[src/rtl/seq_compare_pkg.sv]
// Shared definitions for the iterative comparator: mode codes, FSM states
// and the mode-to-result mapping used when a compare terminates.
package seq_compare_pkg;

  localparam int DATASIZE = 32;

  localparam logic [2:0] CMP_EQ  = 3'd0;
  localparam logic [2:0] CMP_NE  = 3'd1;
  localparam logic [2:0] CMP_LT  = 3'd2;
  localparam logic [2:0] CMP_GE  = 3'd3;
  localparam logic [2:0] CMP_LTU = 3'd4;
  localparam logic [2:0] CMP_GEU = 3'd5;

  typedef enum logic [1:0] {
    ST_IDLE = 2'd0,
    ST_BUSY = 2'd1,
    ST_DONE = 2'd2
  } state_t;

  function automatic logic mode_is_signed(input logic [2:0] m);
    return (m == CMP_LT) || (m == CMP_GE);
  endfunction

  function automatic logic mode_is_reserved(input logic [2:0] m);
    return m > CMP_GEU;
  endfunction

  // Reserved codes yield 0; the caller raises illegal separately.
  function automatic logic mode_result(input logic [2:0] m, input logic eq, input logic lt);
    logic r;
    r = 1'b0;
    case (m)
      CMP_EQ:           r = eq;
      CMP_NE:           r = ~eq;
      CMP_LT, CMP_LTU:  r = lt;
      CMP_GE, CMP_GEU:  r = ~lt;
      default:          r = 1'b0;
    endcase
    return r;
  endfunction

endpackage

[src/rtl/seq_compare_if.sv]
// Request/response bundle between the register-read stage (master) and the
// comparator (slave).
interface seq_compare_if
  import seq_compare_pkg::*;
#(
  parameter int DATA_W = DATASIZE
) ();

  logic              in_valid;
  logic              in_ready;
  logic [DATA_W-1:0] in1;
  logic [DATA_W-1:0] in2;
  logic [2:0]        mode;

  logic              out_valid;
  logic              out_ready;
  logic              out;
  logic              eq_flag;
  logic              lt_flag;
  logic              illegal;

  modport master (
    output in_valid, in1, in2, mode, out_ready,
    input  in_ready, out_valid, out, eq_flag, lt_flag, illegal
  );

  modport slave (
    input  in_valid, in1, in2, mode, out_ready,
    output in_ready, out_valid, out, eq_flag, lt_flag, illegal
  );

  modport monitor (
    input in_valid, in1, in2, mode, out_ready,
    input in_ready, out_valid, out, eq_flag, lt_flag, illegal
  );

endinterface

[src/rtl/seq_compare_chunk_cmp.sv]
// Combinational equal / unsigned less-than for one CHUNK_W slice.
module chunk_cmp #(
  parameter int CHUNK_W = 8
) (
  input  logic [CHUNK_W-1:0] a,
  input  logic [CHUNK_W-1:0] b,
  output logic               eq,
  output logic               lt
);

  assign eq = (a == b);
  assign lt = (a < b);

endmodule

[src/rtl/seq_compare.sv]
// Iterative multi-mode comparator: walks operands MSB chunk first, stopping at
// the first differing chunk, and holds the result until the consumer takes it.
module seq_compare
  import seq_compare_pkg::*;
#(
  parameter int DATA_W  = DATASIZE,
  parameter int CHUNK_W = 8
) (
  input  logic         clk,
  input  logic         rst,
  input  logic         abort,
  seq_compare_if.slave bus
);

  localparam int NCHUNK = DATA_W / CHUNK_W;
  localparam int IDX_W  = (NCHUNK > 1) ? $clog2(NCHUNK) : 1;
  localparam logic [IDX_W-1:0]  IDX_TOP  = IDX_W'(NCHUNK - 1);
  localparam logic [DATA_W-1:0] MSB_MASK = {1'b1, {(DATA_W-1){1'b0}}};

  state_t             state_q, state_d;
  logic [DATA_W-1:0]  a_q, a_d;
  logic [DATA_W-1:0]  b_q, b_d;
  logic [2:0]         mode_q, mode_d;
  logic [IDX_W-1:0]   idx_q, idx_d;
  logic               out_q, out_d;
  logic               eq_q, eq_d;
  logic               lt_q, lt_d;
  logic               illegal_q, illegal_d;

  logic [CHUNK_W-1:0] a_chunk [NCHUNK];
  logic [CHUNK_W-1:0] b_chunk [NCHUNK];
  logic [CHUNK_W-1:0] a_sel;
  logic [CHUNK_W-1:0] b_sel;
  logic               chunk_eq;
  logic               chunk_lt;

  genvar gi;
  generate
    for (gi = 0; gi < NCHUNK; gi++) begin : g_slice
      assign a_chunk[gi] = a_q[gi*CHUNK_W +: CHUNK_W];
      assign b_chunk[gi] = b_q[gi*CHUNK_W +: CHUNK_W];
    end
  endgenerate

  // Explicit compare-and-select keeps the mux clean for any NCHUNK.
  always_comb begin
    a_sel = '0;
    b_sel = '0;
    for (int i = 0; i < NCHUNK; i++) begin
      if (idx_q == IDX_W'(i)) begin
        a_sel = a_chunk[i];
        b_sel = b_chunk[i];
      end
    end
  end

  chunk_cmp #(
    .CHUNK_W (CHUNK_W)
  ) u_chunk_cmp (
    .a  (a_sel),
    .b  (b_sel),
    .eq (chunk_eq),
    .lt (chunk_lt)
  );

  always_comb begin
    state_d   = state_q;
    a_d       = a_q;
    b_d       = b_q;
    mode_d    = mode_q;
    idx_d     = idx_q;
    out_d     = out_q;
    eq_d      = eq_q;
    lt_d      = lt_q;
    illegal_d = illegal_q;

    if (abort) begin
      // In IDLE abort only blocks acceptance; elsewhere it flushes the op.
      if (state_q != ST_IDLE) begin
        state_d   = ST_IDLE;
        idx_d     = IDX_TOP;
        out_d     = 1'b0;
        eq_d      = 1'b0;
        lt_d      = 1'b0;
        illegal_d = 1'b0;
      end
    end else begin
      case (state_q)
        ST_IDLE: begin
          if (bus.in_valid) begin
            // Flipping the sign bits makes unsigned chunk order equal signed order.
            a_d     = mode_is_signed(bus.mode) ? (bus.in1 ^ MSB_MASK) : bus.in1;
            b_d     = mode_is_signed(bus.mode) ? (bus.in2 ^ MSB_MASK) : bus.in2;
            mode_d  = bus.mode;
            idx_d   = IDX_TOP;
            state_d = ST_BUSY;
          end
        end
        ST_BUSY: begin
          if (!chunk_eq || (idx_q == '0)) begin
            eq_d      = chunk_eq;
            lt_d      = chunk_lt;
            illegal_d = mode_is_reserved(mode_q);
            out_d     = mode_result(mode_q, chunk_eq, chunk_lt);
            state_d   = ST_DONE;
          end else begin
            idx_d = idx_q - 1'b1;
          end
        end
        ST_DONE: begin
          if (bus.out_ready) begin
            state_d = ST_IDLE;
            idx_d   = IDX_TOP;
          end
        end
        default: begin
          state_d = ST_IDLE;
          idx_d   = IDX_TOP;
        end
      endcase
    end
  end

  always_ff @(posedge clk or posedge rst) begin
    if (rst) begin
      state_q   <= ST_IDLE;
      a_q       <= '0;
      b_q       <= '0;
      mode_q    <= CMP_EQ;
      idx_q     <= IDX_TOP;
      out_q     <= 1'b0;
      eq_q      <= 1'b0;
      lt_q      <= 1'b0;
      illegal_q <= 1'b0;
    end else begin
      state_q   <= state_d;
      a_q       <= a_d;
      b_q       <= b_d;
      mode_q    <= mode_d;
      idx_q     <= idx_d;
      out_q     <= out_d;
      eq_q      <= eq_d;
      lt_q      <= lt_d;
      illegal_q <= illegal_d;
    end
  end

  assign bus.in_ready  = (state_q == ST_IDLE);
  assign bus.out_valid = (state_q == ST_DONE);
  assign bus.out       = out_q;
  assign bus.eq_flag   = eq_q;
  assign bus.lt_flag   = lt_q;
  assign bus.illegal   = illegal_q;

endmodule

[src/flat_wrapper.sv]
// flat-port wrapper written by rule: the top's interface ports become plain ports
module seq_compare_flat import seq_compare_pkg::*;
#(
  parameter int DATA_W  = DATASIZE,
  parameter int CHUNK_W = 8
)
  (clk, rst, abort, bus_in_valid, bus_in1, bus_in2, bus_mode, bus_out_ready, bus_in_ready, bus_out_valid, bus_out, bus_eq_flag, bus_lt_flag, bus_illegal);
  seq_compare_if #(.DATA_W(DATA_W)) bus_i ();
  input  logic clk;
  input  logic rst;
  input  logic abort;
  input wire logic [$bits(bus_i.in_valid)-1:0] bus_in_valid;
  input wire logic [$bits(bus_i.in1)-1:0] bus_in1;
  input wire logic [$bits(bus_i.in2)-1:0] bus_in2;
  input wire logic [$bits(bus_i.mode)-1:0] bus_mode;
  input wire logic [$bits(bus_i.out_ready)-1:0] bus_out_ready;
  output wire logic [$bits(bus_i.in_ready)-1:0] bus_in_ready;
  output wire logic [$bits(bus_i.out_valid)-1:0] bus_out_valid;
  output wire logic [$bits(bus_i.out)-1:0] bus_out;
  output wire logic [$bits(bus_i.eq_flag)-1:0] bus_eq_flag;
  output wire logic [$bits(bus_i.lt_flag)-1:0] bus_lt_flag;
  output wire logic [$bits(bus_i.illegal)-1:0] bus_illegal;
  assign bus_i.in_valid = bus_in_valid;
  assign bus_i.in1 = bus_in1;
  assign bus_i.in2 = bus_in2;
  assign bus_i.mode = bus_mode;
  assign bus_i.out_ready = bus_out_ready;
  assign bus_in_ready = bus_i.in_ready;
  assign bus_out_valid = bus_i.out_valid;
  assign bus_out = bus_i.out;
  assign bus_eq_flag = bus_i.eq_flag;
  assign bus_lt_flag = bus_i.lt_flag;
  assign bus_illegal = bus_i.illegal;
  seq_compare #(.DATA_W(DATA_W), .CHUNK_W(CHUNK_W)) u_core (.clk(clk), .rst(rst), .abort(abort), .bus(bus_i));
endmodule
[config.mk]
export PLATFORM = ihp-sg13g2
export DESIGN_NAME = seq_compare_flat
export DESIGN_NICKNAME = d
export VERILOG_FILES = /design/src/rtl/seq_compare_pkg.sv /design/src/rtl/seq_compare_if.sv /design/src/rtl/seq_compare_chunk_cmp.sv /design/src/rtl/seq_compare.sv /design/src/flat_wrapper.sv
export SDC_FILE = /design/constraint.sdc
export NUM_CORES = 1
export LEC_CHECK = 0
export ABC_CLOCK_PERIOD_IN_PS = 2600
export BUFFER_PORTS_ARGS = -buffer_cell sg13g2_buf_2
export CAP_MARGIN = 20
export CORE_ASPECT_RATIO = 1.5
export CORE_MARGIN = 30
export CORE_UTILIZATION = 59
export DETAILED_ROUTE_END_ITERATION = 7
export PLACE_DENSITY = 0.95
export SETUP_SLACK_MARGIN = 0.05
export SYNTH_ARGS = -nofsm -noshare
export SYNTH_HDL_FRONTEND = slang
export SYNTH_SLANG_ARGS = --single-unit
[constraint.sdc]
create_clock -name clk -period 2.6 [get_ports clk]
set_input_delay 0.26 -clock clk [delete_from_list [all_inputs] [get_ports clk]]
set_output_delay 0.26 -clock clk [all_outputs]
set_load 0.005 [all_outputs]
[ihp-sg13g2_excerpts/config.mk]
# Excerpt of ihp-sg13g2/config.mk
# A value set with ?= is a default, which the design's own settings replace.
export DONT_USE_CELLS += \
sg13g2_lgcp_1 \
sg13g2_sighold \
sg13g2_slgcp_1 \
sg13g2_dfrbp_2
export CORE_MARGIN ?= 17.5
export PLACE_DENSITY ?= 0.65
export MIN_ROUTING_LAYER    ?= Metal2
export MAX_ROUTING_LAYER    ?= Metal5
[ihp-sg13g2_excerpts/tech.lef]
# Excerpt of ihp-sg13g2/lef/sg13g2_tech.lef
LAYER Metal1
  TYPE ROUTING ;
  DIRECTION HORIZONTAL ;
  PITCH 0.42 ;
  WIDTH 0.16 ;
END Metal1
LAYER Metal2
  TYPE ROUTING ;
  DIRECTION VERTICAL ;
  PITCH 0.48 ;
  WIDTH 0.20 ;
END Metal2
LAYER Metal3
  TYPE ROUTING ;
  DIRECTION HORIZONTAL ;
  PITCH 0.42 ;
  WIDTH 0.20 ;
END Metal3
LAYER Metal4
  TYPE ROUTING ;
  DIRECTION VERTICAL ;
  PITCH 0.48 ;
  WIDTH 0.20 ;
END Metal4
LAYER Metal5
  TYPE ROUTING ;
  DIRECTION HORIZONTAL ;
  PITCH 0.42 ;
  WIDTH 0.20 ;
END Metal5
# Excerpt of ihp-sg13g2/lef/sg13g2_stdcell.lef
SITE CoreSite
  CLASS CORE ;
  SIZE 0.48 BY 3.78 ;
END CoreSite
[ihp-sg13g2_excerpts/setRC.tcl]
# Excerpt of ihp-sg13g2/setRC.tcl
# kohm/um and pF/um, for estimates until the routed wires are extracted.
set_layer_rc -layer Metal2 -resistance 2.53519E-03 -capacitance 1.69121E-04
set_layer_rc -layer Metal3 -resistance 1.54329E-03 -capacitance 1.82832E-04
set_layer_rc -layer Metal4 -resistance 6.31424E-04 -capacitance 1.66454E-04
set_layer_rc -layer Metal5 -resistance 6.84051E-04 -capacitance 8.57431E-05
set_wire_rc -signal -resistance 2.07259E-03 -capacitance 1.73072E-04
set_wire_rc -clock -resistance 2.48603E-03 -capacitance 1.44812E-04
[ihp-sg13g2_excerpts/cells.lib]
/* Parts of the Liberty data used for synthesis and timing (excerpt, values as in the source).
   Cells: for some kinds of gate, the type with the most total area after synthesis of run 1. Some
   cells of the worst setup path after synthesis of run 1 are included. Delay tables are given for
   some arcs of that path, cut to the rows and columns near its slews and loads. Where several
   tables fit an arc's edges, the slowest sets its delay; tables that set no delay on this path are
   left out. Further tables are examples, with their first few index points only. Everything else is
   left out. */
/* ihp-sg13g2/lib/sg13g2_stdcell_typ_1p20V_25C.lib */
library (sg13g2_stdcell_typ_1p20V_25C) {
  delay_model : table_lookup;
  capacitive_load_unit (1,pf);
  leakage_power_unit : "1pW";
  time_unit : "1ns";
  voltage_unit : "1V";
  nom_temperature : 25;
  nom_voltage : 1.2;
  operating_conditions (sg13g2_stdcell_typ_1p20V_25C) {
    process : 1;
    temperature : 25;
    voltage : 1.2;
  }
  lu_table_template (TIMING_DELAY_7x7ds1) {
    variable_1 : input_net_transition;
    variable_2 : total_output_net_capacitance;
  }
  power_lut_template (passive_POWER_7x1ds1) {
    variable_1 : input_transition_time;
  }
  cell (sg13g2_dfrbpq_1) {
    area : 48.9888;
    cell_leakage_power : 510.516;
    pin (Q) {
      direction : "output";
      function : "IQ";
    }
    pin (CLK) {
      direction : "input";
      capacitance : 0.00276968;
      rise_capacitance : 0.00296935;
      fall_capacitance : 0.00253673;
      internal_power () {
        rise_power (passive_POWER_7x1ds1) {
          index_1 ("0.0186, 0.0966, 0.174");
          values ( \
            "0.0110468, 0.0106605, 0.0106869" \
          );
        }
      }
    }
    pin (D) {
      direction : "input";
      capacitance : 0.00141962;
      rise_capacitance : 0.00140953;
      fall_capacitance : 0.00142972;
    }
    pin (RESET_B) {
      direction : "input";
      capacitance : 0.00508666;
      rise_capacitance : 0.00509659;
      fall_capacitance : 0.00507838;
    }
    ff (IQ,IQN) {
      clear : "RESET_B'";
      clocked_on : "CLK";
      next_state : "D";
    }
  }
  cell (sg13g2_mux2_1) {
    area : 18.144;
    cell_leakage_power : 246.339;
    pin (X) {
      direction : "output";
      function : "(!S*A0)+(S*A1)";
    }
    pin (A0) {
      direction : "input";
      capacitance : 0.00278055;
      rise_capacitance : 0.00282301;
      fall_capacitance : 0.00273808;
    }
    pin (A1) {
      direction : "input";
      capacitance : 0.00288461;
      rise_capacitance : 0.0029269;
      fall_capacitance : 0.00284232;
    }
    pin (S) {
      direction : "input";
      capacitance : 0.00505031;
      rise_capacitance : 0.00509659;
      fall_capacitance : 0.00500403;
    }
  }
  cell (sg13g2_mux4_1) {
    area : 38.1024;
    pin (X) {
      direction : "output";
      function : "(A0*(!S0*!S1))+(A1*(S0*!S1))+(A2*(!S0*S1))+(A3*(S0*S1))";
      timing () {
        related_pin : "S0";
        timing_sense : negative_unate;
        timing_type : combinational;
        when : "(A2 * !A3 * S1)";
        cell_fall (TIMING_DELAY_7x7ds1) {
          index_1 ("0.0186, 0.0966");
          index_2 ("0.001, 0.0234");
          values ( \
            "0.194835, 0.275779", \
            "0.234428, 0.315231" \
          );
        }
      }
    }
    pin (A0) {
      direction : "input";
      capacitance : 0.0027824;
      rise_capacitance : 0.00282588;
      fall_capacitance : 0.00273892;
    }
    pin (A1) {
      direction : "input";
      capacitance : 0.00275974;
      rise_capacitance : 0.00280055;
      fall_capacitance : 0.00271894;
    }
    pin (A2) {
      direction : "input";
      capacitance : 0.00278105;
      rise_capacitance : 0.0028228;
      fall_capacitance : 0.0027393;
    }
    pin (A3) {
      direction : "input";
      capacitance : 0.00284281;
      rise_capacitance : 0.00288339;
      fall_capacitance : 0.00280222;
    }
    pin (S0) {
      direction : "input";
      capacitance : 0.00824878;
      rise_capacitance : 0.00983066;
      fall_capacitance : 0.0066669;
    }
    pin (S1) {
      direction : "input";
      capacitance : 0.00501805;
      rise_capacitance : 0.0050733;
      fall_capacitance : 0.0049628;
    }
  }
  cell (sg13g2_nand4_1) {
    area : 10.8864;
    pin (Y) {
      direction : "output";
      function : "!(A*B*C*D)";
      timing () {
        related_pin : "D";
        timing_sense : negative_unate;
        timing_type : combinational;
        cell_fall (TIMING_DELAY_7x7ds1) {
          index_1 ("0.0186, 0.0966, 0.174");
          index_2 ("0.001, 0.0234");
          values ( \
            "0.0829563, 0.26089", \
            "0.108794, 0.289985", \
            "0.1265, 0.313436" \
          );
        }
      }
    }
    pin (A) {
      direction : "input";
      capacitance : 0.00287103;
      rise_capacitance : 0.00290247;
      fall_capacitance : 0.00283958;
    }
    pin (B) {
      direction : "input";
      capacitance : 0.00301034;
      rise_capacitance : 0.00310698;
      fall_capacitance : 0.00291369;
    }
    pin (C) {
      direction : "input";
      capacitance : 0.00302907;
      rise_capacitance : 0.00313842;
      fall_capacitance : 0.00291972;
    }
    pin (D) {
      direction : "input";
      capacitance : 0.00299934;
      rise_capacitance : 0.00312127;
      fall_capacitance : 0.00287742;
    }
  }
  cell (sg13g2_or4_1) {
    area : 14.5152;
    pin (X) {
      direction : "output";
      function : "(A+B+C+D)";
      timing () {
        related_pin : "A";
        timing_sense : positive_unate;
        timing_type : combinational;
        cell_fall (TIMING_DELAY_7x7ds1) {
          index_1 ("0.0966, 0.174, 0.3294");
          index_2 ("0.001, 0.0234");
          values ( \
            "0.21251, 0.299456", \
            "0.231399, 0.318971", \
            "0.259576, 0.349301" \
          );
        }
      }
    }
    pin (A) {
      direction : "input";
      capacitance : 0.00258785;
      rise_capacitance : 0.00260102;
      fall_capacitance : 0.00257468;
    }
    pin (B) {
      direction : "input";
      capacitance : 0.00249715;
      rise_capacitance : 0.00253225;
      fall_capacitance : 0.00246206;
    }
    pin (C) {
      direction : "input";
      capacitance : 0.00246439;
      rise_capacitance : 0.00251537;
      fall_capacitance : 0.00241342;
    }
    pin (D) {
      direction : "input";
      capacitance : 0.00238229;
      rise_capacitance : 0.00248657;
      fall_capacitance : 0.00227801;
    }
  }
  cell (sg13g2_xnor2_1) {
    area : 14.5152;
    cell_leakage_power : 194.767;
    pin (Y) {
      direction : "output";
      function : "!(A^B)";
      timing () {
        related_pin : "A";
        timing_sense : non_unate;
        timing_type : combinational;
        cell_rise (TIMING_DELAY_7x7ds1) {
          index_1 ("0.0186, 0.0966");
          index_2 ("0.001, 0.0234");
          values ( \
            "0.0543961, 0.186415", \
            "0.0819378, 0.218583" \
          );
        }
      }
    }
    pin (A) {
      direction : "input";
      capacitance : 0.00562179;
      rise_capacitance : 0.00565498;
      fall_capacitance : 0.0055886;
    }
    pin (B) {
      direction : "input";
      capacitance : 0.00508831;
      rise_capacitance : 0.00510961;
      fall_capacitance : 0.00506701;
    }
  }
}
======== Word-level counts from Yosys, hierarchy flattened ========
Index checks and enable logic that the tools add are counted.
operators by class
  order comparisons ....................... 2
  multipliers ............................. 0
  eq/ne operators ......................... 18
  mux-type cells .......................... 36
  shift-type cells ........................ 0
  bitwise operators ....................... 5
  div/mod/pow operators ................... 0
  add/sub/neg operators ................... 1
  reductions and logical operators ........ 15
operator list
  kind                                                             number
  32-bit two-way mux                                               2
  8-bit two-way mux                                                8
  2-bit two-way mux                                                10
  1-bit two-way mux                                                13
  3-bit by 2-bit == test with 1-bit output, second input constant  4
  2-bit case mux with 3 select lines                               2
  3-bit != test, second input constant                             3
  8-bit == test                                                    1
  8-bit less-than comparator                                       1
  4-bit AND reduction                                              2
  2-bit == test, second input constant                             3
  3-bit == test, second input constant                             2
  3-bit AND reduction                                              2
  2-bit nonzero test                                               3
  1-bit NOT                                                        5
  2-bit by 1-bit == test with 1-bit output, second input constant  2
  2-bit logical NOT                                                2
  1-bit case mux with 4 select lines                               1
  2-bit OR reduction                                               2
  3-bit by 1-bit == test with 1-bit output, second input constant  1
  3-bit > comparator, second input constant                        1
  3-bit logical NOT                                                1
  3-bit by 2-bit != test with 1-bit output, second input constant  1
  1-bit logical OR                                                 2
  other kinds (3)                                                  3
word-level totals
  memory bits (writable) .................. 0
  logic and storage cells ................. 86
  latch bits .............................. 0
  memories ................................ 0
  flip-flop bits (word level) ............. 75
  input bits .............................. 72
  bits in read-only memories .............. 0

======== Depth between registers and ports, before layout ========
Gate-level depths: netlist of run 1.
  word-level depth ........................ 11
  gate-level depth with buffers ........... 9

======== Modules after synthesis ========
Synthesis of run 1 repeated with hierarchy kept, for this count alone.
second synthesis, totals
  cell total of the unflattened synthesis .. 256
  area total of the unflattened synthesis .. 6544.4 um^2
by module, submodules not included
  module       instances  seq. area each (um^2)  area an instance (um^2)  cells each
  seq_compare  1          3674.2                 6212.3                   224
  chunk_cmp    1          0.0                    332.0                    32

======== Least setup slack after synthesis of run 1 ========
OpenSTA, ideal clock, no wires.
  path kind ............................... register to register
  from .................................... register u_core.idx_q[0]
  to ...................................... register u_core.out_q, in the netlist u_core.bus.out
  required time ........................... 2467 ps
  path slack .............................. 1121 ps
  cell stages (with the launch flop) ...... 9
  clock period less this slack ............ 1479 ps
  path buffers ............................ 1
  arrival time ............................ 1346 ps
  path through ............................ dfrbpq_1 -> buf_16 -> mux4_1 -> xnor2_1 -> nand4_1 -> or4_1 -> o21ai_1 -> or4_1 -> nand4_1
on the way
  word-level cells in the longest chain between the ends .. 11
  elaborated cells on any way between the ends .. 24
  those cells by class .................... order compare (1); eq/ne (4); mux (12); bitwise (2); reduce/logical (5)
RTL lines
  item                                                                line                                                      source
  from (decl)                                                         seq_compare.sv:24                                         logic [IDX_W-1:0] idx_q, idx_d;
  from (signal assigned)                                              seq_compare.sv:140                                        idx_q <= idx_d;
  2-bit logical NOT                                                   seq_compare.sv:50, seq_compare.sv:100
  8-bit two-way mux (4 in a row)                                      seq_compare.sv:50                                         if (idx_q == IDX_W'(i)) begin
  8-bit less-than comparator / 8-bit == test (equally long branches)  seq_compare_chunk_cmp.sv:12, seq_compare_chunk_cmp.sv:11
  1-bit NOT (on tied branches)                                        seq_compare_pkg.sv:36, seq_compare_pkg.sv:34
  1-bit case mux with 4 select lines                                  seq_compare_pkg.sv:32                                     case (m)
  1-bit two-way mux                                                   seq_compare.sv:100                                        if (!chunk_eq || (idx_q == '0)) begin
  1-bit two-way mux                                                   seq_compare.sv:88                                         case (state_q)
  1-bit two-way mux                                                   seq_compare.sv:77                                         if (abort) begin
  to (signal assigned)                                                seq_compare.sv:141                                        out_q <= out_d;
  to (decl)                                                           seq_compare.sv:25                                         logic out_q, out_d;
Several ways; a longest one is shown, not always the timed one. The select of a mux whose other input is x is not followed.
A chain may end at the register's enable or synchronous reset.

======== Worst setup path after layout of run 1 ========
Ends and elaborated chain as after synthesis.

======== The excerpt's cells in the synthesized netlist of run 1 ========
instances and area
  cell              number  total area (um^2)
  dfrbpq_1          75      3674.2
  mux2_1            66      1197.5
  mux4_1            16      609.6
  xnor2_1           11      159.7
  nand4_1           3       32.7
  or4_1             2       29.0
  other types (24)  82      847.3
  all cells         255     6550.0

======== Cell delays on the worst setup path before layout of run 1 ========
OpenSTA, ideal clock, no wires.
launch
  path kind ............................... register to register
  clock arrival at the launching flip-flop .. 0.0000 ns
arcs
  cell      arc       edge in and out  slew at the input (ns)  load (pF)  arc delay (ns)
  dfrbpq_1  CLK to Q  rise to rise     0.0000                  0.0173     0.1948
  buf_16    A to X    rise to rise     0.0798                  0.1058     0.1066
  mux4_1    S0 to X   rise to fall     0.0422                  0.0108     0.2422
  xnor2_1   A to Y    fall to rise     0.0623                  0.0031     0.0827
  nand4_1   C to Y    rise to fall     0.0639                  0.0139     0.1983
  or4_1     A to X    fall to fall     0.1884                  0.0031     0.2423
  o21ai_1   B1 to Y   fall to rise     0.0433                  0.0090     0.0637
  or4_1     B to X    rise to rise     0.1271                  0.0031     0.1258
  nand4_1   D to Y    rise to fall     0.0288                  0.0014     0.0898
end of the path
  arrival time ............................ 1.3462 ns
  required time ........................... 2.4674 ns
  path slack .............................. 1.1212 ns

==> results of run 1 <==
==> final timing paths <==
kind | endpoint | cells past startpoint | start
max in group asynchronous | u_core.b_q[12]$_DFFE_PP0P_ | 5 | rst
min reg2reg | u_core.a_q[31]$_DFFE_PP0P_ | 2 | u_core.a_q[31]$_DFFE_PP0P_
max reg2reg | u_core.bus.out$_DFFE_PP0P_ | 8 | u_core.idx_q[0]$_DFFE_PP1P_
min in group asynchronous | u_core.a_q[26]$_DFFE_PP0P_ | 2 | rst
max | u_core.bus.out$_DFFE_PP0P_ | 8 | u_core.idx_q[0]$_DFFE_PP1P_
min | u_core.a_q[21]$_DFFE_PP0P_ | 2 | bus_in1[21]
==> cells in the final DEF, fill, tap and decap left out, types with 2 or more instances in the layout <==
cell / count
a21oi_1: 5
a221oi_1: 2
and2_1: 2
buf_1: 24
buf_2: 79
buf_8: 16
dfrbpq_1: 75
inv_1: 14
mux2_1: 66
mux4_1: 16
nand2_1: 9
nand2b_1: 8
nand3_1: 2
nand4_1: 3
nor2_1: 5
nor2b_1: 5
nor3_1: 4
o21ai_1: 8
or2_1: 2
or4_1: 2
xnor2_1: 11
==> power by group through the flow <==
| stage | combinational [W] | sequential [W] | clock, W |
|---|---|---|---|
| 2_1_floorplan | 0.000313 | 0.00193 | 0 |
| 3_3_place_gp | 0.000399 | 0.00197 | 0 |
| 3_5_place_dp | 0.000419 | 0.00197 | 0 |
| 4_1_cts | 0.000424 | 0.00196 | 0.000776 |
| 5_1_grt | 0.000460 | 0.00198 | 0.000822 |
| 6_report | 0.000425 | 0.00196 | 0.000767 |
==> sequential cells by signal, summed over array words and instances (netlist names) <==
signal,cells
u_core.mode_q,3
u_core.bus.illegal,1
u_core.bus.out,1
u_core.state_q,2
u_core.bus.eq_flag,1
u_core.idx_q,2
u_core.bus.lt_flag,1
u_core.a_q,32
u_core.b_q,32
==> stage by stage <==
| step | total power, W | cell area [sq um] | instances |
|---|---|---|---|
| floorplan | 0.00224 | 6550 | 255 |
| global placement | 0.00236 | 7220 | 346 |
| detailed placement | 0.00239 | 7220 | 346 |
| CTS | 0.00316 | 7640 | 368 |
| global route | 0.00326 | 7640 | 368 |
| finish | 0.00315 | 7640 | 368 |
==> cells by family (layout without fill, tap and decap cells) <==
logic type,count (synthesis),in the layout
flip-flops,75,75
multiplexers,82,82
XOR/XNOR,12,12
AND/OR/NAND/NOR,49,49
buffers and inverters,21,134
AO/OA/AOI/OAI,16,16
==> layout make-up <==
cell class,instances,area (sq um)
Sequential cell,75,3670
Clock buffer,17,392
Inverter,9,49.0
Timing Repair Buffer,103,891
Clock inverter,5,27.2
Fill cell,451,3340
Multi-Input combinational cell,159,2610
==> per-layer routing <==
layer   track usage [%]  part of all wire [%]
Metal5                0                     0
Metal4            0.664                   5.6
Metal3             7.98                    35
Metal2             17.6                    59
==> critical path, cell delays in order (launching register included) <==
cell      delay (ps)
dfrbpq_1         320
buf_1            270
mux4_1           340
xnor2_1          110
nand4_1          200
nor3_2           190
nand2b_2         180
or4_1            120
nand4_1          100
==> flow_summary.json, run 1 <==
{
  "holdBufCountCts": 0,
  "rsz0062_at_grt": "false",
  "synth_xor_area_share_pct": 2.66,
  "combPwrFrac_pct": 13.5,
  "post-synth-top-count-cell": "dfrbpq_1",
  "p_clk_share_pct": 24.3,
  "worst_pin_slew_ps": 231,
  "setup_viol": 0,
  "first_pass_iters": 4,
  "synth.area.top_cells": "dfrbpq_1, mux2_1, mux4_1",
  "area_delta_synth_final_pct": 16.7,
  "synth-compound-area-share_pct": 2.44,
  "fin_setup_tns_ps": 0,
  "leakage_nw": 271,
  "cts_buffers": 17,
  "synthMuxAreaShare_pct": 27.6,
  "clk_latency_ps": 330,
  "antennaDiodeCount": 0,
  "swShare_pct": 17.9,
  "crit_fanout": 8,
  "ys_seq_area_share_pct": 56.1,
  "wl_per_cell_microns": 34.3,
  "hold_viol": 0,
  "setup_ws_ps": 633,
  "ys_top_cells_by_count": "dfrbpq_1, mux2_1, mux4_1",
  "grt_overflow_total": 0,
  "wl_microns": 12600,
  "grt_pass1_wl_microns": 18700,
  "yosys.area_share.simple_pct": 7.15,
  "yosys.area.top_type": "dfrbpq_1",
  "ir_worst_vdd_uv": 4020,
  "synth_comb_area_leader": "multiplexers",
  "crit_required_ps": 2800,
  "crit_path_end_kind": "register",
  "ys_seq_elements": 75,
  "synth_fp_nets": 327,
  "hold_ws_ps": 119,
  "core.rowCount": 34,
  "violations": "fanout limit",
  "crit_path_start_kind": "register",
  "vias": 2399,
  "htree_num_levels": 4,
  "post-cts-setup-buffers": 0,
  "dp_hpwl_microns": 10300,
  "dr_wl_metal3_microns": 4430,
  "maxCapViolCount": 0,
  "synth_area_sq_um": 6550,
  "antenna_found_initial": 0,
  "cts_tree": "done",
  "clock_path_buffers": 2,
  "routabilityCongestion": 0.539,
  "num-nets-final": 437,
  "cp.arrival_ps": 2170,
  "hold_class": "in2reg",
  "path_class": "reg2reg",
  "tapCellCount": 0,
  "drt_iter0_drc": 176,
  "seqPwrFrac_pct": 62.2,
  "grt.total_usage_pct": 6.28,
  "synth_area_per_cell_sq_um": 25.7,
  "status": "finished with violations",
  "die_area_sq_um": 27600,
  "place_ws_ps": 689,
  "synth_cell_types": 30,
  "post-route-period-util_pct": 75.7,
  "initial_core_util_pct": 59.6,
  "clock_sinks": 75,
  "intPower_w": 0.00258,
  "clock.fmax_mhz": 508,
  "metal2_length_microns": 7480,
  "grt_pass1_vias": 2535,
  "drv_fanout": 1,
  "vias_per_cell": 6.52,
  "drc": 0,
  "die_height_microns": 189,
  "grt_max_degree": 17,
  "coreArea_sq_um": 11000,
  "regToRegSetupSlack_ps": 630,
  "slew_viol_final": 0,
  "die_w_microns": 146,
  "ctsRootBufferMaster": "buf_4",
  "final_core_util_pct": 69.6,
  "route.metal4.wl_microns": 712,
  "pin_count": 78,
  "synth_ff_type": "dfrbpq_1",
  "yosys_warnings": 1,
  "relSlewSlack_pct": 90.8,
  "synth_top_area_share_pct": 56.1,
  "ctsResizeCount": 0,
  "period_needed_ps": 1970,
  "drive_gt1_share_pct": 27.2,
  "power_per_cell_area_nw_per_um2": 412,
  "clock-skew-final_ps": 3.93,
  "clk_pin_slew_ps": 30,
  "power_switching_w": 0.000564,
  "antenna_left": 0,
  "io_buffers": 77,
  "syn-instance-count": 255
}
Note: power is estimated with default switching activity, not from simulation.
==> run 2: changes to the inputs <==
--- a/config.mk
+++ b/config.mk
@@ -5,14 +5,14 @@
 export SDC_FILE = /design/constraint.sdc
 export NUM_CORES = 1
 export LEC_CHECK = 0
-export ABC_CLOCK_PERIOD_IN_PS = 2600
+export ABC_CLOCK_PERIOD_IN_PS = 1900
 export BUFFER_PORTS_ARGS = -buffer_cell sg13g2_buf_2
 export CAP_MARGIN = 20
 export CORE_ASPECT_RATIO = 1.5
 export CORE_MARGIN = 30
-export CORE_UTILIZATION = 59
+export CORE_UTILIZATION = 55
 export DETAILED_ROUTE_END_ITERATION = 7
-export PLACE_DENSITY = 0.95
+export PLACE_DENSITY = 0.93
 export SETUP_SLACK_MARGIN = 0.05
 export SYNTH_ARGS = -nofsm -noshare
 export SYNTH_HDL_FRONTEND = slang
==> constraint.sdc (replaced) <==
create_clock -name clk -period 1.9 [get_ports clk]
set_input_delay 0.19 -clock clk [delete_from_list [all_inputs] [get_ports clk]]
set_output_delay 0.19 -clock clk [all_outputs]
set_load 0.005 [all_outputs]
==> flow_summary.json, run 2 (synthesis gave the netlist of run 1 again) <==
{
  "final_common_cell": "buf_2",
  "final_core_util_pct": 65.6,
  "clock-skew-final_ps": 4.12,
  "worst_pin_slew_ps": 421,
  "intPower_w": 0.00354,
  "cp.arrival_ps": 1880,
  "reg.largest.list": "u_core.a_q (32), u_core.b_q (32), u_core.mode_q (3)",
  "die_area_sq_um": 28900,
  "wl_microns": 12000,
  "dp_hpwl_microns": 9900,
  "rr_worst_depth": 9,
  "fin_setup_tns_ps": 0,
  "pin_count": 78,
  "crit_fanout": 8,
  "clock_sinks": 75,
  "cts_buffers": 17,
  "regToRegSetupSlack_ps": 220,
  "antenna_left": 0,
  "crit_path_top_delay_cell": "mux4_1",
  "worstPathCellList": "buf_8 > mux4_1 > xnor2_1 > nand4_1 > buf_4 > nor3_2 > nand2b_2 > or4_1 > nand4_1",
  "cp_slowest_stage_delay_ps": 300,
  "cts_tree": "done",
  "seqPwrFrac_pct": 62.2,
  "clock.fmax_mhz": 596,
  "holdBufCountCts": 0,
  "setup_viol": 0,
  "crit_top_cell": "nand4_1",
  "timing.rr.start": "u_core.idx_q[1]$_DFFE_PP1P_",
  "slew_viol_final": 0,
  "path_class": "reg2reg",
  "grt_overflow_total": 0,
  "first_pass_iters": 4,
  "drive_gt1_share_pct": 28.0,
  "grt_max_degree": 17,
  "coreArea_sq_um": 11700,
  "wl_per_cell_microns": 32.3,
  "status": "finished with violations",
  "drv_fanout": 1,
  "vias_per_cell": 6.39,
  "critPathCapture": "u_core.bus.out$_DFFE_PP0P_",
  "hold_ws_ps": 46.5,
  "crit_path_end_kind": "register",
  "grt_pass1_wl_microns": 18100,
  "power_switching_w": 0.000755,
  "leakage_nw": 310,
  "crit_path_start_kind": "register",
  "die_height_microns": 194,
  "combPwrFrac_pct": 13.6,
  "cp-startpoint": "u_core.idx_q[1]$_DFFE_PP1P_",
  "power_per_cell_area_nw_per_um2": 557,
  "layout_common_cells": "buf_2, dfrbpq_1, mux2_1, buf_1, buf_8",
  "initial_core_util_pct": 55.8,
  "rsz0062_at_grt": "false",
  "clk_latency_ps": 330,
  "num-nets-final": 440,
  "grt.total_usage_pct": 5.87,
  "tapCellCount": 0,
  "die_w_microns": 149,
  "hold_viol": 0,
  "violations": "fanout limit",
  "min_delay_path_depth": 2,
  "grt_pass1_vias": 2537,
  "period_needed_ps": 1680,
  "maxCapViolCount": 0,
  "io_buffers": 77,
  "ctsRootBufferMaster": "buf_4",
  "drc": 0,
  "htree_num_levels": 4,
  "core.rowCount": 35,
  "relSlewSlack_pct": 83.2,
  "clock_path_buffers": 2,
  "clk_pin_slew_ps": 30,
  "antennaDiodeCount": 0,
  "power_w": 0.00430,
  "routabilityCongestion": 0.521,
  "swShare_pct": 17.6,
  "hold_class": "in2reg",
  "rr_endpoint": "u_core.bus.out$_DFFE_PP0P_",
  "ir_worst_vdd_uv": 3190,
  "p_clk_share_pct": 24.2,
  "area_delta_synth_final_pct": 17.7,
  "crit_required_ps": 2100,
  "vias": 2371,
  "antenna_found_initial": 0,
  "post-route-period-util_pct": 88.3,
  "drt_iter0_drc": 121
}
==> run 2: cell type report <==
type,instances,area [sq um]
clock buffers,17,392
repair buffers,106,958
multi-input cells,159,2610
flip-flops and latches,75,3680
fillers,536,4040
clock inverters,5,27.2
inverters,9,49.0
==> run 2: how the worst min path moves through the flow <==
stage,startpoint,endpoint,slack (ps)
floorplan,u_core.a_q[31]$_DFFE_PP0P_,u_core.a_q[31]$_DFFE_PP0P_,260
global placement,u_core.b_q[31]$_DFFE_PP0P_,u_core.b_q[31]$_DFFE_PP0P_,270
detailed placement,u_core.a_q[31]$_DFFE_PP0P_,u_core.a_q[31]$_DFFE_PP0P_,290
CTS,bus_in2[29],u_core.b_q[29]$_DFFE_PP0P_,30
global route,bus_in2[7],u_core.b_q[7]$_DFFE_PP0P_,10
finish,bus_in2[23],u_core.b_q[23]$_DFFE_PP0P_,50
==> run 2: power groups by stage <==
stage          registers, W  clock network [W]  logic (W)
2_1_floorplan       0.00264                  0   0.000428
3_3_place_gp        0.00269                  0   0.000550
3_5_place_dp        0.00270                  0   0.000573
4_1_cts             0.00268            0.00105   0.000579
5_1_grt             0.00270            0.00111   0.000635
6_report            0.00267            0.00104   0.000584
==> run 2: critical path, delay by kind of cell, from the launching register on <==
| kind | cells | cell delay (ps) |
|---|---|---|
| xor gates and xnor gates | 1 | 100 |
| buffers and inverters | 2 | 240 |
| DFF | 1 | 240 |
| muxes | 1 | 300 |
| and+or+nand+nor | 5 | 660 |
==> run 2: repair_timing <==
item / 4_1_cts / 5_1_grt
endpoints found under the setup margin: 0 / 6
endpoints found under the hold margin: 0 / 0
setup buffers: 0 / 1
gates resized for setup: 0 / 2
==> run 2: through the flow <==
| step | instance area [sq um] | std cells | setup slack (ps) |
|---|---|---|---|
| after floorplan | 6550 | 255 | 198 |
| after global placement | 7270 | 348 | 166 |
| after detailed placement | 7270 | 348 | 111 |
| after CTS | 7690 | 370 | 100 |
| after global routing | 7710 | 371 | 90.0 |
| final | 7710 | 371 | 222 |
==> run 2: layer usage <==
metal	GRT usage [%]	up-vias	wire (microns)
Metal4	0.0476	0	343
Metal2	16.2	1088	6990
Metal1	-	1231	-
Metal3	8.16	52	4650
Metal5	0	-	0
==> run 3: changes to the inputs <==
--- a/config.mk
+++ b/config.mk
@@ -12,8 +12,10 @@
 export CORE_MARGIN = 30
 export CORE_UTILIZATION = 55
 export DETAILED_ROUTE_END_ITERATION = 7
+export MAX_ROUTING_LAYER = Metal4
 export PLACE_DENSITY = 0.93
 export SETUP_SLACK_MARGIN = 0.05
 export SYNTH_ARGS = -nofsm -noshare
 export SYNTH_HDL_FRONTEND = slang
 export SYNTH_SLANG_ARGS = --single-unit
+export TNS_END_PERCENT = 30
==> constraint.sdc (replaced) <==
create_clock -name clk -period 1.9 [get_ports clk]
set_input_delay 0.38 -clock clk [delete_from_list [all_inputs] [get_ports clk]]
set_output_delay 0.38 -clock clk [all_outputs]
set_load 0.005 [all_outputs]
==> flow_summary.json, run 3 (synthesis gave the netlist of run 1 again) <==
{
  "min_to": "u_core.a_q[2]$_DFFE_PP0P_",
  "drv_fanout": 1,
  "cts_buffers": 17,
  "cp-startpoint": "u_core.idx_q[1]$_DFFE_PP1P_",
  "clock.fmax_mhz": 580,
  "violations": "fanout limit",
  "grt_pass1_wl_microns": 18600,
  "drc": 0,
  "initial_core_util_pct": 55.8,
  "regToRegSetupSlack_ps": 180,
  "dp_hpwl_microns": 10400,
  "vias": 2475,
  "rr_worst_depth": 8,
  "tapCellCount": 0,
  "rr_endpoint": "u_core.bus.out$_DFFE_PP0P_",
  "coreArea_sq_um": 11700,
  "num-nets-final": 447,
  "crit_required_ps": 2090,
  "p_clk_share_pct": 24.2,
  "clk_latency_ps": 330,
  "antennaDiodeCount": 0,
  "die_w_microns": 149,
  "cp.arrival_ps": 1920,
  "maxCapViolCount": 0,
  "core.rowCount": 35,
  "antenna_left": 0,
  "drt_iter0_drc": 111,
  "power_switching_w": 0.000771,
  "antenna_found_initial": 0,
  "hold_class": "in2reg",
  "htree_num_levels": 4,
  "min_from": "bus_in1[2]",
  "holdBufCountCts": 0,
  "final_common_cell": "buf_2",
  "slew_viol_final": 0,
  "leakage_nw": 310,
  "status": "finished with violations",
  "die_area_sq_um": 28900,
  "crit_path_end_kind": "register",
  "intPower_w": 0.00354,
  "reg.largest.list": "u_core.a_q (32), u_core.b_q (32), u_core.mode_q (3)",
  "swShare_pct": 17.9,
  "hold_viol": 0,
  "vias_per_cell": 6.55,
  "die_height_microns": 194,
  "worst_pin_slew_ps": 221,
  "crit_fanout": 8,
  "grt_pass1_vias": 2594,
  "timing.rr.start": "u_core.idx_q[1]$_DFFE_PP1P_",
  "clk_pin_slew_ps": 30,
  "path_class": "reg2reg",
  "ir_worst_vdd_uv": 3000,
  "wl_per_cell_microns": 33.3,
  "grt.total_usage_pct": 8.38,
  "period_needed_ps": 1720,
  "seqPwrFrac_pct": 62.2,
  "layout_common_cells": "buf_2, dfrbpq_1, mux2_1, buf_1",
  "place_ws_ps": 67.5,
  "cts_tree": "done",
  "power_per_cell_area_nw_per_um2": 558,
  "wl_microns": 12600,
  "pin_count": 78,
  "area_delta_synth_final_pct": 18.0,
  "drive_gt1_share_pct": 27.8,
  "ctsRootBufferMaster": "buf_4",
  "combPwrFrac_pct": 13.6,
  "setup_ws_ps": 177,
  "rsz0062_at_grt": "false",
  "clock_path_buffers": 2,
  "io_buffers": 77,
  "min_delay_path_depth": 2,
  "fin_setup_tns_ps": 0,
  "grt_overflow_total": 0,
  "routabilityCongestion": 0.661,
  "setup_viol": 0,
  "post-route-period-util_pct": 90.7,
  "clock_sinks": 75,
  "grt_max_degree": 17,
  "relSlewSlack_pct": 91.2,
  "crit_path_start_kind": "register",
  "first_pass_iters": 4,
  "clock-skew-final_ps": 3.65
}
-- run 3: repair_timing --
action,in CTS,in global routing
gates resized for setup,1,2
setup buffers,0,4
setup endpoints to repair,1,4
pin swaps,0,2
-- run 3: stage by stage --
step | hold WS (ps) | cells | power (W) | cell area (sq um) | util, %
floorplan | 262 | 255 | 0.00306 | 6550 | -
global placement | 273 | 352 | 0.00324 | 7270 | 61.9
detailed placement | 281 | 352 | 0.00328 | 7270 | 61.9
CTS | 226 | 374 | 0.00432 | 7690 | 65.5
global route | 206 | 378 | 0.00446 | 7730 | 65.8
finish | 241 | 378 | 0.00431 | 7730 | 65.8
-- run 3: per-layer routing --
layer | part of all wire, % | wire length, microns | track usage, %
Metal5 | 0 | 0 | -
Metal4 | 5.0 | 634 | 0.270
Metal3 | 38 | 4830 | 8.26
Metal2 | 57 | 7130 | 16.7
-- run 3: worst max-delay path, stage by stage (launching register included) --
cell and delay, ps:
dfrbpq_2 270, buf_2 170, mux4_1 290, xnor2_1 100, nand4_1 180, nor3_2 160, nand2b_2 180, or4_1 120
nand4_1 110
-- run 3: final cells by class --
class | count | area [sq um]
inverter | 9 | 50.8
fill | 533 | 4020
sequential | 75 | 3680
timing repair buffer | 113 | 974
clock buffer | 17 | 392
clock inverter | 5 | 27.2
multi-input combinational | 159 | 2610
-- run 3: power by group through the flow --
stage	Combinational [W]	Clock (W)	Sequential, W
after floorplan	0.000428	0	0.00264
after global placement	0.000550	0	0.00269
after detailed placement	0.000578	0	0.00270
after CTS	0.000581	0.00106	0.00268
after global routing	0.000636	0.00111	0.00271
final	0.000586	0.00105	0.00268
-- run 3: how the worst max path moves through the flow --
stage	to	slack, ps	cells past startpoint
after floorplan	u_core.bus.out$_DFFE_PP0P_	420	8
after global routing	u_core.bus.out$_DFFE_PP0P_	50	9
after detailed placement	u_core.bus.out$_DFFE_PP0P_	70	8
final	u_core.bus.out$_DFFE_PP0P_	180	8
after CTS	u_core.bus.out$_DFFE_PP0P_	90	9
after global placement	u_core.bus.out$_DFFE_PP0P_	190	8
